[src/rtl/frame_buffer_pixel_writer.sv]
// frame_buffer_pixel_writer: round-robin pixel write arbiter feeding the
// single frame buffer write port through a 2-stage pipeline (grant/clip
// stage, address/write stage). Optional statistics counters are enabled
// by defining PIXEL_WRITER_STATS_EN.
module frame_buffer_pixel_writer #(
  parameter int BITS_IN_FRAME_BUFFER_COLUMN  = 10,
  parameter int BITS_IN_FRAME_BUFFER_ROW     = 9,
  parameter int FRAME_BUFFER_COLUMNS         = 640,
  parameter int FRAME_BUFFER_ROWS            = 480,
  parameter int BITS_IN_FRAME_BUFFER_ADDRESS = 19,
  parameter int COLOR_BITS                   = 1,
  parameter int NUM_REQUESTERS               = 2
) (
  input  logic                                               clk,
  input  logic                                               reset,
  input  logic [NUM_REQUESTERS-1:0]                          requestWrPixel,
  input  logic [NUM_REQUESTERS*BITS_IN_FRAME_BUFFER_COLUMN-1:0] reqX,
  input  logic [NUM_REQUESTERS*BITS_IN_FRAME_BUFFER_ROW-1:0]    reqY,
  input  logic [NUM_REQUESTERS*COLOR_BITS-1:0]               reqColor,
  output logic [NUM_REQUESTERS-1:0]                          grantWrPixel,
  input  logic                                               fbBusy,
  output logic [BITS_IN_FRAME_BUFFER_ADDRESS-1:0]            fbAddress,
  output logic [COLOR_BITS-1:0]                              fbWrData,
  output logic                                               fbWrEn
`ifdef PIXEL_WRITER_STATS_EN
  ,
  output logic [31:0]                                        pixelsWritten,
  output logic [15:0]                                        pixelsClipped
`endif
);

  localparam int XW  = BITS_IN_FRAME_BUFFER_COLUMN;
  localparam int YW  = BITS_IN_FRAME_BUFFER_ROW;
  localparam int AW  = BITS_IN_FRAME_BUFFER_ADDRESS;
  localparam int CB  = COLOR_BITS;
  localparam int N   = NUM_REQUESTERS;
  localparam int LGW = (N > 1) ? $clog2(N) : 1;

  // One extra bit so the bound itself is representable for the compare.
  localparam logic [XW:0]   COLS_X = (XW+1)'(FRAME_BUFFER_COLUMNS);
  localparam logic [YW:0]   ROWS_Y = (YW+1)'(FRAME_BUFFER_ROWS);
  localparam logic [AW-1:0] COLS_A = AW'(FRAME_BUFFER_COLUMNS);
  localparam logic [LGW-1:0] LAST_RST = LGW'(N - 1);

  logic [LGW-1:0] lastGrant_q;
  logic [N-1:0]   grant_d;
  logic           found_d;
  logic           anyGrant_d;
  logic [LGW-1:0] selIdx_d;
  logic [XW-1:0]  selX_d;
  logic [YW-1:0]  selY_d;
  logic [CB-1:0]  selColor_d;
  logic           selInside_d;

  logic           s1Valid_q;
  logic           s1Inside_q;
  logic [XW-1:0]  s1X_q;
  logic [YW-1:0]  s1Y_q;
  logic [CB-1:0]  s1Color_q;

  logic           s2Valid_q;
  logic [AW-1:0]  fbAddress_q;
  logic [CB-1:0]  fbWrData_q;
  logic [AW-1:0]  addr_d;

  // Round-robin pick: scan offsets 1..N after the last granted index and
  // take the first requester found; the winner's pixel is muxed out too.
  always_comb begin
    grant_d    = '0;
    found_d    = 1'b0;
    selIdx_d   = lastGrant_q;
    selX_d     = '0;
    selY_d     = '0;
    selColor_d = '0;
    for (int k = 1; k <= N; k++) begin
      for (int i = 0; i < N; i++) begin
        if (!found_d && requestWrPixel[i] && (i == ((int'(lastGrant_q) + k) % N))) begin
          found_d    = 1'b1;
          grant_d[i] = 1'b1;
          selIdx_d   = LGW'(i);
          selX_d     = reqX[i*XW +: XW];
          selY_d     = reqY[i*YW +: YW];
          selColor_d = reqColor[i*CB +: CB];
        end
      end
    end
    anyGrant_d  = found_d && !fbBusy && !reset;
    selInside_d = ({1'b0, selX_d} < COLS_X) && ({1'b0, selY_d} < ROWS_Y);
  end

  // Grant is combinational in the request cycle; busy and reset mask it.
  assign grantWrPixel = anyGrant_d ? grant_d : '0;

  // Linear address; full AW-bit product so inside pixels never truncate.
  assign addr_d = AW'(s1Y_q) * COLS_A + AW'(s1X_q);

  // Pipeline and arbitration state; everything freezes while fbBusy is high.
  always_ff @(posedge clk or posedge reset) begin
    if (reset) begin
      lastGrant_q <= LAST_RST;
      s1Valid_q   <= 1'b0;
      s1Inside_q  <= 1'b0;
      s1X_q       <= '0;
      s1Y_q       <= '0;
      s1Color_q   <= '0;
      s2Valid_q   <= 1'b0;
      fbAddress_q <= '0;
      fbWrData_q  <= '0;
    end else if (!fbBusy) begin
      s1Valid_q <= anyGrant_d;
      if (anyGrant_d) begin
        lastGrant_q <= selIdx_d;
        s1X_q       <= selX_d;
        s1Y_q       <= selY_d;
        s1Color_q   <= selColor_d;
        s1Inside_q  <= selInside_d;
      end
      // Clipped pixels die here; they were granted so the requester moves on.
      s2Valid_q <= s1Valid_q && s1Inside_q;
      if (s1Valid_q && s1Inside_q) begin
        fbAddress_q <= addr_d;
        fbWrData_q  <= s1Color_q;
      end
    end
  end

  assign fbAddress = fbAddress_q;
  assign fbWrData  = fbWrData_q;
  // A scan-out cycle steals the port, so the held s2 pixel waits.
  assign fbWrEn    = s2Valid_q && !fbBusy;

`ifdef PIXEL_WRITER_STATS_EN
  logic [31:0] pixelsWritten_q;
  logic [15:0] pixelsClipped_q;

  // Saturating write/clip counters.
  always_ff @(posedge clk or posedge reset) begin
    if (reset) begin
      pixelsWritten_q <= '0;
      pixelsClipped_q <= '0;
    end else begin
      if (fbWrEn && (pixelsWritten_q != '1))
        pixelsWritten_q <= pixelsWritten_q + 32'd1;
      if (!fbBusy && s1Valid_q && !s1Inside_q && (pixelsClipped_q != '1))
        pixelsClipped_q <= pixelsClipped_q + 16'd1;
    end
  end

  assign pixelsWritten = pixelsWritten_q;
  assign pixelsClipped = pixelsClipped_q;
`endif

endmodule

[config.mk]
export PLATFORM = asap7
export DESIGN_NAME = frame_buffer_pixel_writer
export DESIGN_NICKNAME = d
export VERILOG_FILES = /design/src/rtl/frame_buffer_pixel_writer.sv
export SDC_FILE = /design/constraint.sdc
export NUM_CORES = 1
export LEC_CHECK = 0
export ABC_AREA = 0
export ABC_CLOCK_PERIOD_IN_PS = 915
export BUFFER_PORTS_ARGS = -buffer_cell BUFx2_ASAP7_75t_R
export CAP_MARGIN = 25
export CORE_ASPECT_RATIO = 1.4
export CORE_MARGIN = 1
export CORE_UTILIZATION = 45
export CORNER = BC
export DETAILED_ROUTE_END_ITERATION = 12
export PLACE_DENSITY = 0.67
export SYNTH_ARGS = -nofsm -noshare
export SYNTH_HDL_FRONTEND = slang
export SYNTH_SLANG_ARGS = --single-unit
[constraint.sdc]
# times in ps, capacitances in fF
create_clock -name clk -period 915 [get_ports clk]
set_input_delay 183 -clock clk [delete_from_list [all_inputs] [get_ports clk]]
set_output_delay 183 -clock clk [all_outputs]
set_load 0.5 [all_outputs]
# Word-level counts from Yosys, hierarchy flattened
# Index checks and enable logic that the tools add are counted.
# totals
inputBits	45
output_inout_bits	23
wordCells	67
regBits	44
# op_classes
multipliers	1
reduce_logical	23
n_eq_ne	2
n_bitwise	3
order_cmp	2
addsub	3
n_mux	24
# ops
op	count
$logic_not 32->1	2
$mux 10	4
$mux 9	4
$add 19x10->19	1
$mux 1	15
$logic_and 1x1->1	12
$mul 9x3->12 const B	1
$lt 10x10->1 const B	1
$lt 9x9->1 const B	1
$logic_not 1->1	5
$eq 2x2->1 const A	2
$reduce_and 2->1	2
$reduce_bool 4->1	1
$reduce_and 3->1	1
$add 1x1->1 const B	2
$and 1x1->1 const A	2
$mux 2	1
$not 1->1	1

# Logic depth before layout (Yosys ltp)
# Gate-level depths: netlist of the first run.
# depth
ltp_word	20
ltp_mapped	11
mapped_depth_nobuf	10

# Least setup slack after synthesis of the first run
# No wires, ideal clock.
# synth_path
kind	input-to-output
startpoint	in fbBusy
endpoint	out grantWrPixel[1]
t_arrival_ps	263.9
setup_slack_ps	468.1
path_buffers	2
required_time_ps	732.0
cell_stages	4
path_cell_list	BUFx2 > NOR2x1 > AND2x2 > BUFx2
# synth_between
elab_chain_cells	4
# synth_rtl
item	line	source
from (decl)	21	input logic fbBusy,
$logic_not 1->1	87	anyGrant_d = found_d && !fbBusy && !reset;
$logic_and 1x1->1 (2 in a row)	87	
$mux 2	92	assign grantWrPixel = anyGrant_d ? grant_d : '0;
to (decl)	20	output logic [NUM_REQUESTERS-1:0] grantWrPixel,
# Every way passes these cells.

# Worst setup path after layout of the first run
# layout_path
startpoint	in requestWrPixel[0]
endpoint	out grantWrPixel[1]
# layout_between
elab_chain_cells	17
word_cells_on_any_way	19
cone_classes	mux: 7; reduce/logical: 12
# layout_rtl
item	line	source
from (decl)	16	input logic [NUM_REQUESTERS-1:0] requestWrPixel,
$logic_and 1x1->1	77	if (!found_d && requestWrPixel[i] && (i == ((int'(lastGrant_q) + k) % N))) begin
$mux 1	77	
$logic_not 1->1	77	
$logic_and 1x1->1 (2 in a row)	77	
$mux 1	77	
$logic_not 1->1	77	
$logic_and 1x1->1 (2 in a row)	77	
$mux 1	77	
$logic_not 1->1	77	
$logic_and 1x1->1 (2 in a row)	77	
$mux 1	77	
$logic_and 1x1->1 (2 in a row)	87	
$mux 2 (*)	92	
# Mark *: on every way between the ends. The rest lies on a longest branch, timed or not.

==> results of run 1 <==
[cell families after synthesis]
kind of cell / count (synthesis) / synth area share (%)
buffers and inverters: 64 / 8.45
other: 1 / 0.101
adders and majority gates: 7 / 2.81
xor gates and xnor gates: 20 / 7.57
AOI/OAI and AO/OA: 89 / 26.8
DFF: 44 / 38.7
and+or+nand+nor: 73 / 15.6
[power breakdown]
| group | total [mW] | internal, mW | switching (mW) |
|---|---|---|---|
| clock network | 0.0415 | 0.0156 | 0.0259 |
| logic | 0.171 | 0.0971 | 0.0735 |
| registers | 0.119 | 0.0978 | 0.0209 |
[synthesized netlist by cell type, drive strengths merged, types with 7 or more instances]
library cell | count | area share [%]
INV | 47 | 5.0
DFFASRHQN | 44 | 39
OR3 | 7 | 1.4
AO21 | 8 | 1.6
OA21 | 32 | 7.6
AO222 | 13 | 5.3
XNOR2 | 13 | 5.0
NOR2 | 13 | 2.6
NAND2 | 27 | 5.5
BUF | 17 | 3.4
AND2 | 8 | 1.6
XOR2 | 7 | 2.6
[worst max-delay path by stage]
| stage | startpoint | end | slack, ps |
|---|---|---|---|
| CTS | requestWrPixel[0] | grantWrPixel[1] | 447 |
| detailed placement | requestWrPixel[0] | grantWrPixel[1] | 447 |
| floorplan | fbBusy | grantWrPixel[1] | 468 |
| finish | requestWrPixel[0] | grantWrPixel[1] | 447 |
| global placement | requestWrPixel[0] | grantWrPixel[1] | 448 |
| global route | requestWrPixel[0] | grantWrPixel[1] | 441 |
[registers in the layout, indices dropped and copies added (netlist names)]
signal       count
fbAddress       19
s1X_q           10
s1Y_q            9
fbWrData         1
lastGrant_q      1
s1Color_q        1
s1Inside_q       1
s1Valid_q        1
s2Valid_q        1
[through the flow]
stage / hold WS [ps] / area, um2
after floorplan: 37.2 / 45.0
after global placement: 38.5 / 51.0
after detailed placement: 40.0 / 51.0
after CTS: 39.9 / 51.7
after global routing: 41.9 / 51.7
final: 39.5 / 51.7
[cell type report]
type	instances	area share [%]
Tap cell	84	4.73
Sequential cell	44	32.2
Multi-Input combinational cell	189	44.0
Clock buffer	5	0.986
Tie cell	44	3.72
Timing Repair Buffer	68	9.61
Clock inverter	3	0.535
Inverter	47	4.17
[worst max-delay path, cell delays in order]
cell    delay (ps)
BUFx2           14
INVx1           11
OA21x2          23
AND2x2          33
BUFx2           20
[metal layers]
| layer | vias to the layer above | global-route usage [%] | share of wire (%) |
|---|---|---|---|
| M6 | 0 | 0 | 0 |
| M7 | - | 0 | 0 |
| M5 | 0 | 3.35 | 5.7 |
| M1 | 1167 | - | - |
| M2 | 1574 | 13.3 | 37 |
| M4 | 34 | 2.13 | 6.4 |
| M3 | 128 | 14.4 | 51 |
==> flow_summary_export.csv, run 1 <==
group,metric,value,unit
status,status,"finished, final reports clean",
placed_design,port_buffers,67,
drt,m3_length,373,um
finish,multiInputGateArea,22.8,um2
min_path,hp-start,"fbAddress[15]",
finish,area_growth,19.9,%
grt,grt_pass1_vias,2819,
finish,mostFrequentLayoutCells,"67 x BUFx2, 44 x INVx1, 44 x DFFASRHQNx1, 44 x TIEHIx1, 32 x OA21x2",
critical_path,required,732,ps
timing,fin_crit_sh,51.1,%
clocking,clk_latency,43,ps
min_path,hold-path-endpoint,"fbAddress[15]",
timing,rsz0062_at_grt,"no",
floorplan,die-area,140,um2
timing,worst_pin_slew,165,ps
power,peakVddDrop,1660,uV
grt,grt_pass1_wl,1.25,mm
logic_synthesis,syn_area_per_cell,0.145,um2
clocking,htree_levels,2,
critical_path,crit_path_max_fanout,15,
timing,finalHoldViolCount,0,
logic_synthesis,synth_area,43.1,um2
drt,viasPerCell,6.00,
timing,finalClockSkew,2.96,ps
drt,post_drt_wl_per_cell,1.52,um
timing,tns,0,ps
floorplan,die_height,13.6,um
finish,instances_no_fill,484,
clocking,cts.sinks,44,
drt,drt-total-wl,738,um
drt,route.m4.wl,47,um
critical_path,cp.arrival,285,ps
critical_path,critPathLaunchType,"input pin",
grt,grt_max_degree,45,
placed_design,numPlacedInstances,476,
timing,setup_slack,447,ps
finish,drive_gt1_share,41.8,%
critical_path,r2r_end,"fbAddress[16]",
logic_synthesis,ys_types,43,
timing,slew_headroom,48.6,%
floorplan,fp-row-count,42,
clocking,clk_pin_slew,19,ps
min_path,hold_class,"reg2reg",
timing,slew_viol_final,0,
drt,drtAntennaViolNets,0,
clocking,holdBufCountCts,0,
critical_path,end_kind,"primary output",
power,leakagePower,25.3,nW
critical_path,rr_startpoint,"s1Y_q[5]",
floorplan,core_region_area,93.1,um2
timing,finalCriticalPeriod,468,ps
finish,final_common_cell,"BUFx2",
logic_synthesis,ys_seq_area_share,38.7,%
power,power_density,6390,nW/um2
clocking,cts_inserted_buffers,5,
finish,ff_latch_area,16.7,um2
finish,antenna_cells,0,
power,total_power,0.331,mW
logic_synthesis,ys_ff_latch,44,
critical_path,reg2reg_depth,9,
drt,dr_total_vias,2903,
flow_run,max_cap_violations,0,
drt,dr.pass1.iters,3,
placed_design,post-place-ws,447,ps
logic_synthesis,ys.flop_type,"DFFASRHQNx1",
drt,drc_errors,0,
critical_path,rrSetupSlack,520,ps
finish,nFillCells,515,
finish,post-route-util,55.6,%
grt,overflow,0,
min_path,hold_depth,1,
placed_design,dp_hpwl,603,um
floorplan,die_x,10.3,um
critical_path,crit_type,"in2out",
clocking,tritoncts,"built",
drt,drt-m2-wl,274,um
logic_synthesis,netlist_instances,298,
logic_synthesis,yosys_warnings,1,
clocking,clockBufferDepth,2,
timing,setup_viol,0,
clocking,cts_root_buf,"BUFx4",
finish,final_nets,448,
logic_synthesis,async_flop_share,100,%
floorplan,ioPinCount,68,
drt,drtIter0Drc,36,
grt,grtUsageTotal,6.79,%
floorplan,start_util,46.3,%
timing,fmax,2140,MHz
clocking,cts-resized-gates,0,
clocking,cts_setup_buffers,0,
placed_design,place_congestion,0.523,
Note: power is estimated with default switching activity, not from simulation.
==> run 2, diff against run 1 <==
--- a/config.mk
+++ b/config.mk
@@ -6,7 +6,7 @@
 export NUM_CORES = 1
 export LEC_CHECK = 0
 export ABC_AREA = 0
-export ABC_CLOCK_PERIOD_IN_PS = 915
+export ABC_CLOCK_PERIOD_IN_PS = 440
 export BUFFER_PORTS_ARGS = -buffer_cell BUFx2_ASAP7_75t_R
 export CAP_MARGIN = 25
 export CORE_ASPECT_RATIO = 1.4
==> constraint.sdc (replaced) <==
# times in ps, capacitances in fF
create_clock -name clk -period 440 [get_ports clk]
set_input_delay 88 -clock clk [delete_from_list [all_inputs] [get_ports clk]]
set_output_delay 88 -clock clk [all_outputs]
set_load 0.5 [all_outputs]
==> flow_summary_export.csv, run 2 (synthesis results as in run 1) <==
group,metric,value,unit
floorplan,die-area,140,um2
finish,largest_reg_flops,19,
critical_path,crit_type,"reg2reg",
clocking,clockBufferDepth,2,
timing,finalCriticalPeriod,377,ps
drt,dr_total_vias,2937,
drt,drc_errors,0,
min_path,hold_class,"reg2reg",
floorplan,die_x,10.3,um
critical_path,required,470,ps
critical_path,end_kind,"flip-flop",
placed_design,dp_hpwl,613,um
placed_design,port_buffers,67,
finish,final_nets,449,
timing,finalClockSkew,2.72,ps
flow_run,max_cap_violations,0,
timing,tns,0,ps
critical_path,crit_path_start,"s1Y_q[4]",
clocking,clk_pin_slew,19,ps
floorplan,start_util,46.3,%
power,peakVddDrop,3570,uV
drt,viasPerCell,6.06,
critical_path,rr_startpoint,"s1Y_q[4]",
clocking,cts.sinks,44,
clocking,clk_latency,43,ps
drt,drtAntennaViolNets,0,
timing,rsz0062_at_grt,"no",
placed_design,place_congestion,0.524,
clocking,tritoncts,"built",
grt,overflow,0,
critical_path,cp.arrival,407,ps
finish,drive_gt1_share,41.9,%
clocking,holdBufCountCts,0,
power,leakagePower,25.5,nW
finish,instances_no_fill,485,
timing,slew_headroom,46.1,%
timing,fmax,2650,MHz
drt,post_drt_wl_per_cell,1.55,um
power,total_power,0.695,mW
clocking,cts-resized-gates,0,
timing,finalHoldViolCount,0,
critical_path,rrSetupSlack,63,ps
finish,area_growth,20.3,%
clocking,cts_inserted_buffers,5,
grt,grt_max_degree,45,
timing,slew_viol_final,0,
grt,grtUsageTotal,6.94,%
timing,worst_pin_slew,172,ps
clocking,htree_levels,2,
finish,mostFrequentLayoutCells,"67 x BUFx2, 44 x INVx1, 44 x DFFASRHQNx1, 44 x TIEHIx1, 32 x OA21x2",
critical_path,critPathLaunchType,"flip-flop",
grt,grt_pass1_wl,1.27,mm
critical_path,crit_path_max_fanout,10,
drt,drtIter0Drc,92,
finish,final_area,51.9,um2
drt,dr.pass1.iters,4,
floorplan,fp-row-count,42,
placed_design,placed_cell_area,51.0,um2
clocking,cts_setup_buffers,0,
drt,drt-total-wl,752,um
clocking,cts_root_buf,"BUFx4",
timing,setup_viol,0,
critical_path,r2r_end,"fbAddress[16]",
critical_path,reg2reg_depth,9,
status,status,"finished, final reports clean",
grt,grt_pass1_vias,2824,
critical_path,endpoint,"fbAddress[16]",
finish,final_common_cell,"BUFx2",
power,power_density,13400,nW/um2
finish,antenna_cells,0,
placed_design,numPlacedInstances,477,
floorplan,die_height,13.6,um
floorplan,ioPinCount,68,
floorplan,core_region_area,93.1,um2
timing,fin_crit_sh,85.8,%
==> run 2: cell count changes in the layout (fill, tap and decap cells not counted) <==
| cell | change |
|---|---|
| INVx5 | -1 |
| BUFx3 | +1 |
| BUFx8 | +1 |
==> run 2: final cells by class <==
cell class	count	area [um2]
clock inverters	2	0.175
tie cells	44	1.92
inverters	47	2.16
well taps	84	2.45
flip-flops and latches	44	16.7
multi-input cells	189	22.8
fillers	521	41.2
repair buffers	69	5.06
clock buffers	6	0.685
==> run 2: worst min-delay path by stage <==
| stage | depth (start not counted) | start | slack, ps | to |
|---|---|---|---|---|
| 6_report | 1 | fbAddress[18] | 39 | fbAddress[18] |
| 5_1_grt | 1 | fbAddress[18] | 40 | fbAddress[18] |
| 4_1_cts | 1 | fbAddress[18] | 39 | fbAddress[18] |
| 3_5_place_dp | 1 | fbAddress[18] | 39 | fbAddress[18] |
| 3_3_place_gp | 1 | fbAddress[18] | 39 | fbAddress[18] |
| 2_1_floorplan | 1 | fbAddress[18] | 37 | fbAddress[18] |
==> run 2: routing by layer <==
layer,part of all wire [%],up-vias,routed length [um],GRT usage (%)
M7,0,-,0,0
M6,0,0,0,0
M5,6.5,0,49,3.74
M4,6.6,37,50,2.19
M3,51,142,384,14.8
M2,36,1588,267,13.3
M1,-,1170,-,-
==> run 2: critical path: stages, from the launching register on <==
cell and delay (ps):
DFFASRHQNx1 73, INVx2 27, FAx1 91, INVx1 26, AO32x1 22, AO221x2 28, XNOR2x2 28, AND4x2 31
OA21x2 18, OA31x2 19
==> run 2: stage by stage <==
step / hold slack (ps) / setup WS [ps] / utilization, %
6_report: 38.8 / 62.7 / 55.8
5_1_grt: 40.0 / 51.6 / 55.8
4_1_cts: 39.3 / 63.2 / 55.8
3_5_place_dp: 39.3 / 67.1 / 54.8
3_3_place_gp: 38.8 / 72.4 / 54.8
2_1_floorplan: 37.2 / 106 / -
==> run 2: report_power, final <==
part           total [mW]  internal (mW)  switching (mW)
logic               0.359          0.203           0.157
registers           0.244          0.204          0.0403
clock network      0.0923         0.0406          0.0517
total               0.695          0.447           0.249
==> run 3, diff against run 2 <==
--- a/config.mk
+++ b/config.mk
@@ -6,15 +6,15 @@
 export NUM_CORES = 1
 export LEC_CHECK = 0
 export ABC_AREA = 0
-export ABC_CLOCK_PERIOD_IN_PS = 440
+export ABC_CLOCK_PERIOD_IN_PS = 400
 export BUFFER_PORTS_ARGS = -buffer_cell BUFx2_ASAP7_75t_R
 export CAP_MARGIN = 25
 export CORE_ASPECT_RATIO = 1.4
 export CORE_MARGIN = 1
-export CORE_UTILIZATION = 45
+export CORE_UTILIZATION = 40
 export CORNER = BC
 export DETAILED_ROUTE_END_ITERATION = 12
-export PLACE_DENSITY = 0.67
+export PLACE_DENSITY = 0.61
 export SYNTH_ARGS = -nofsm -noshare
 export SYNTH_HDL_FRONTEND = slang
 export SYNTH_SLANG_ARGS = --single-unit
==> constraint.sdc (replaced) <==
# times in ps, capacitances in fF
create_clock -name clk -period 400 [get_ports clk]
set_input_delay 80 -clock clk [delete_from_list [all_inputs] [get_ports clk]]
set_output_delay 80 -clock clk [all_outputs]
set_load 0.5 [all_outputs]
==> flow_summary_export.csv, run 3 (synthesis results as in run 1) <==
group,metric,value,unit
status,status,"finished, final reports clean",
finish,mostFrequentLayoutCells,"67 x BUFx2, 44 x INVx1, 44 x DFFASRHQNx1, 44 x TIEHIx1, 32 x OA21x2",
power,power_density,14600,nW/um2
timing,setup_viol,0,
min_path,hold-path-endpoint,"fbAddress[18]",
floorplan,die_x,10.8,um
timing,slew_viol_final,0,
clocking,htree_levels,2,
grt,grt_pass1_wl,1.30,mm
timing,finalHoldViolCount,0,
placed_design,numPlacedInstances,486,
grt,overflow,0,
finish,drive_gt1_share,42.3,%
critical_path,crit_type,"reg2reg",
timing,fmax,2950,MHz
timing,worst_pin_slew,162,ps
drt,dr.pass1.iters,2,
clocking,clockBufferDepth,2,
drt,route.m4.wl,57,um
critical_path,slowest_delay,87,ps
drt,post_drt_wl_per_cell,1.55,um
flow_run,max_cap_violations,0,
placed_design,dp_hpwl,621,um
floorplan,ioPinCount,68,
finish,instances_no_fill,494,
clocking,clk_pin_slew,19,ps
grt,grt_pass1_vias,2850,
timing,rsz0062_at_grt,"no",
clocking,tritoncts,"built",
critical_path,crit_path_max_fanout,6,
timing,slew_headroom,49.3,%
critical_path,cp.buffers_inverters,2,
power,peakVddDrop,3110,uV
critical_path,required,430,ps
clocking,cts.sinks,44,
grt,grt_max_degree,45,
floorplan,die_height,14.3,um
floorplan,die-area,154,um2
min_path,hold_depth,1,
finish,multiInputGateArea,22.8,um2
critical_path,reg2reg_depth,9,
timing,finalClockSkew,3.01,ps
drt,drc_errors,0,
critical_path,rr_startpoint,"s1Y_q[4]",
floorplan,fp-row-count,45,
finish,nFillCells,601,
floorplan,core_region_area,106,um2
power,leakagePower,25.7,nW
drt,m3_length,381,um
power,total_power,0.767,mW
critical_path,critPathLaunchType,"flip-flop",
drt,drt-total-wl,764,um
finish,area_growth,21.3,%
finish,largest_reg_flops,19,
critical_path,cp.arrival,368,ps
drt,drtIter0Drc,72,
critical_path,rrSetupSlack,61,ps
placed_design,place_congestion,0.526,
finish,final_nets,452,
grt,grtUsageTotal,6.44,%
finish,ff_latch_area,16.7,um2
finish,antenna_cells,0,
timing,finalCriticalPeriod,339,ps
drt,dr_total_vias,2914,
clocking,cts_setup_buffers,0,
critical_path,r2r_end,"fbAddress[16]",
drt,drt-m2-wl,286,um
floorplan,start_util,40.6,%
clocking,cts-resized-gates,0,
clocking,cts_root_buf,"BUFx4",
timing,tns,0,ps
finish,final_common_cell,"BUFx2",
placed_design,port_buffers,67,
clocking,clk_latency,43,ps
critical_path,crit_chain,"INVx2 > FAx1 > INVx1 > AO32x1 > AO221x2 > XNOR2x2 > AND4x2 > OA21x2 > OA31x2",
clocking,cts_inserted_buffers,5,
min_path,hp-start,"fbAddress[18]",
timing,fin_crit_sh,84.7,%
min_path,hold_class,"reg2reg",
critical_path,slowest_stage,"FAx1",
drt,viasPerCell,5.90,
critical_path,crit_family,"adder cells",
critical_path,end_kind,"flip-flop",
clocking,holdBufCountCts,0,
drt,drtAntennaViolNets,0,
-- run 3: layout make-up --
class | instances | share of cell area (%)
Inverter | 47 | 4.12
Sequential cell | 44 | 31.9
Tie cell | 44 | 3.68
Timing Repair Buffer | 72 | 10.2
Clock buffer | 6 | 1.31
Tap cell | 90 | 5.01
Multi-Input combinational cell | 189 | 43.5
Clock inverter | 2 | 0.334
-- run 3: stage by stage --
step	utilization (%)	instance area (um2)	hold slack [ps]	setup WS (ps)
6_report	49.2	52.3	38.3	61.3
5_1_grt	49.2	52.3	39.7	47.8
4_1_cts	49.2	52.3	38.7	61.0
3_5_place_dp	48.4	51.5	38.7	65.0
3_3_place_gp	48.4	51.5	38.6	70.2
2_1_floorplan	-	45.0	37.2	66.2
-- run 3: worst max-delay path by stage --
stage | cells after the start | startpoint | to
finish | 9 | s1Y_q[4] | fbAddress[16]
global route | 9 | s1Y_q[4] | fbAddress[16]
CTS | 9 | s1Y_q[4] | fbAddress[16]
detailed placement | 9 | s1Y_q[4] | fbAddress[16]
global placement | 9 | s1Y_q[4] | fbAddress[16]
floorplan | 10 | s1Y_q[6] | fbAddress[16]
-- run 3: worst reg2reg max path, stage delays in order, from the launching register on --
cell         delay [ps]
DFFASRHQNx1          47
INVx2                18
FAx1                 88
INVx1                27
AO32x1               22
AO221x2              28
XNOR2x2              28
AND4x2               31
OA21x2               18
OA31x2               19
-- run 3: routing by layer --
metal	track usage (%)	share of wire, %	up-vias
M6	0	0	0
M1	-	-	1177
M7	0	0	-
M4	2.65	7.5	33
M5	2.68	5.1	0
M2	13.5	37	1598
M3	12.8	50	106
-- run 3: where the power goes --
part / internal [mW] / switching (mW)
Sequential: 0.224 / 0.0381
Clock: 0.0447 / 0.0563
Combinational: 0.225 / 0.179
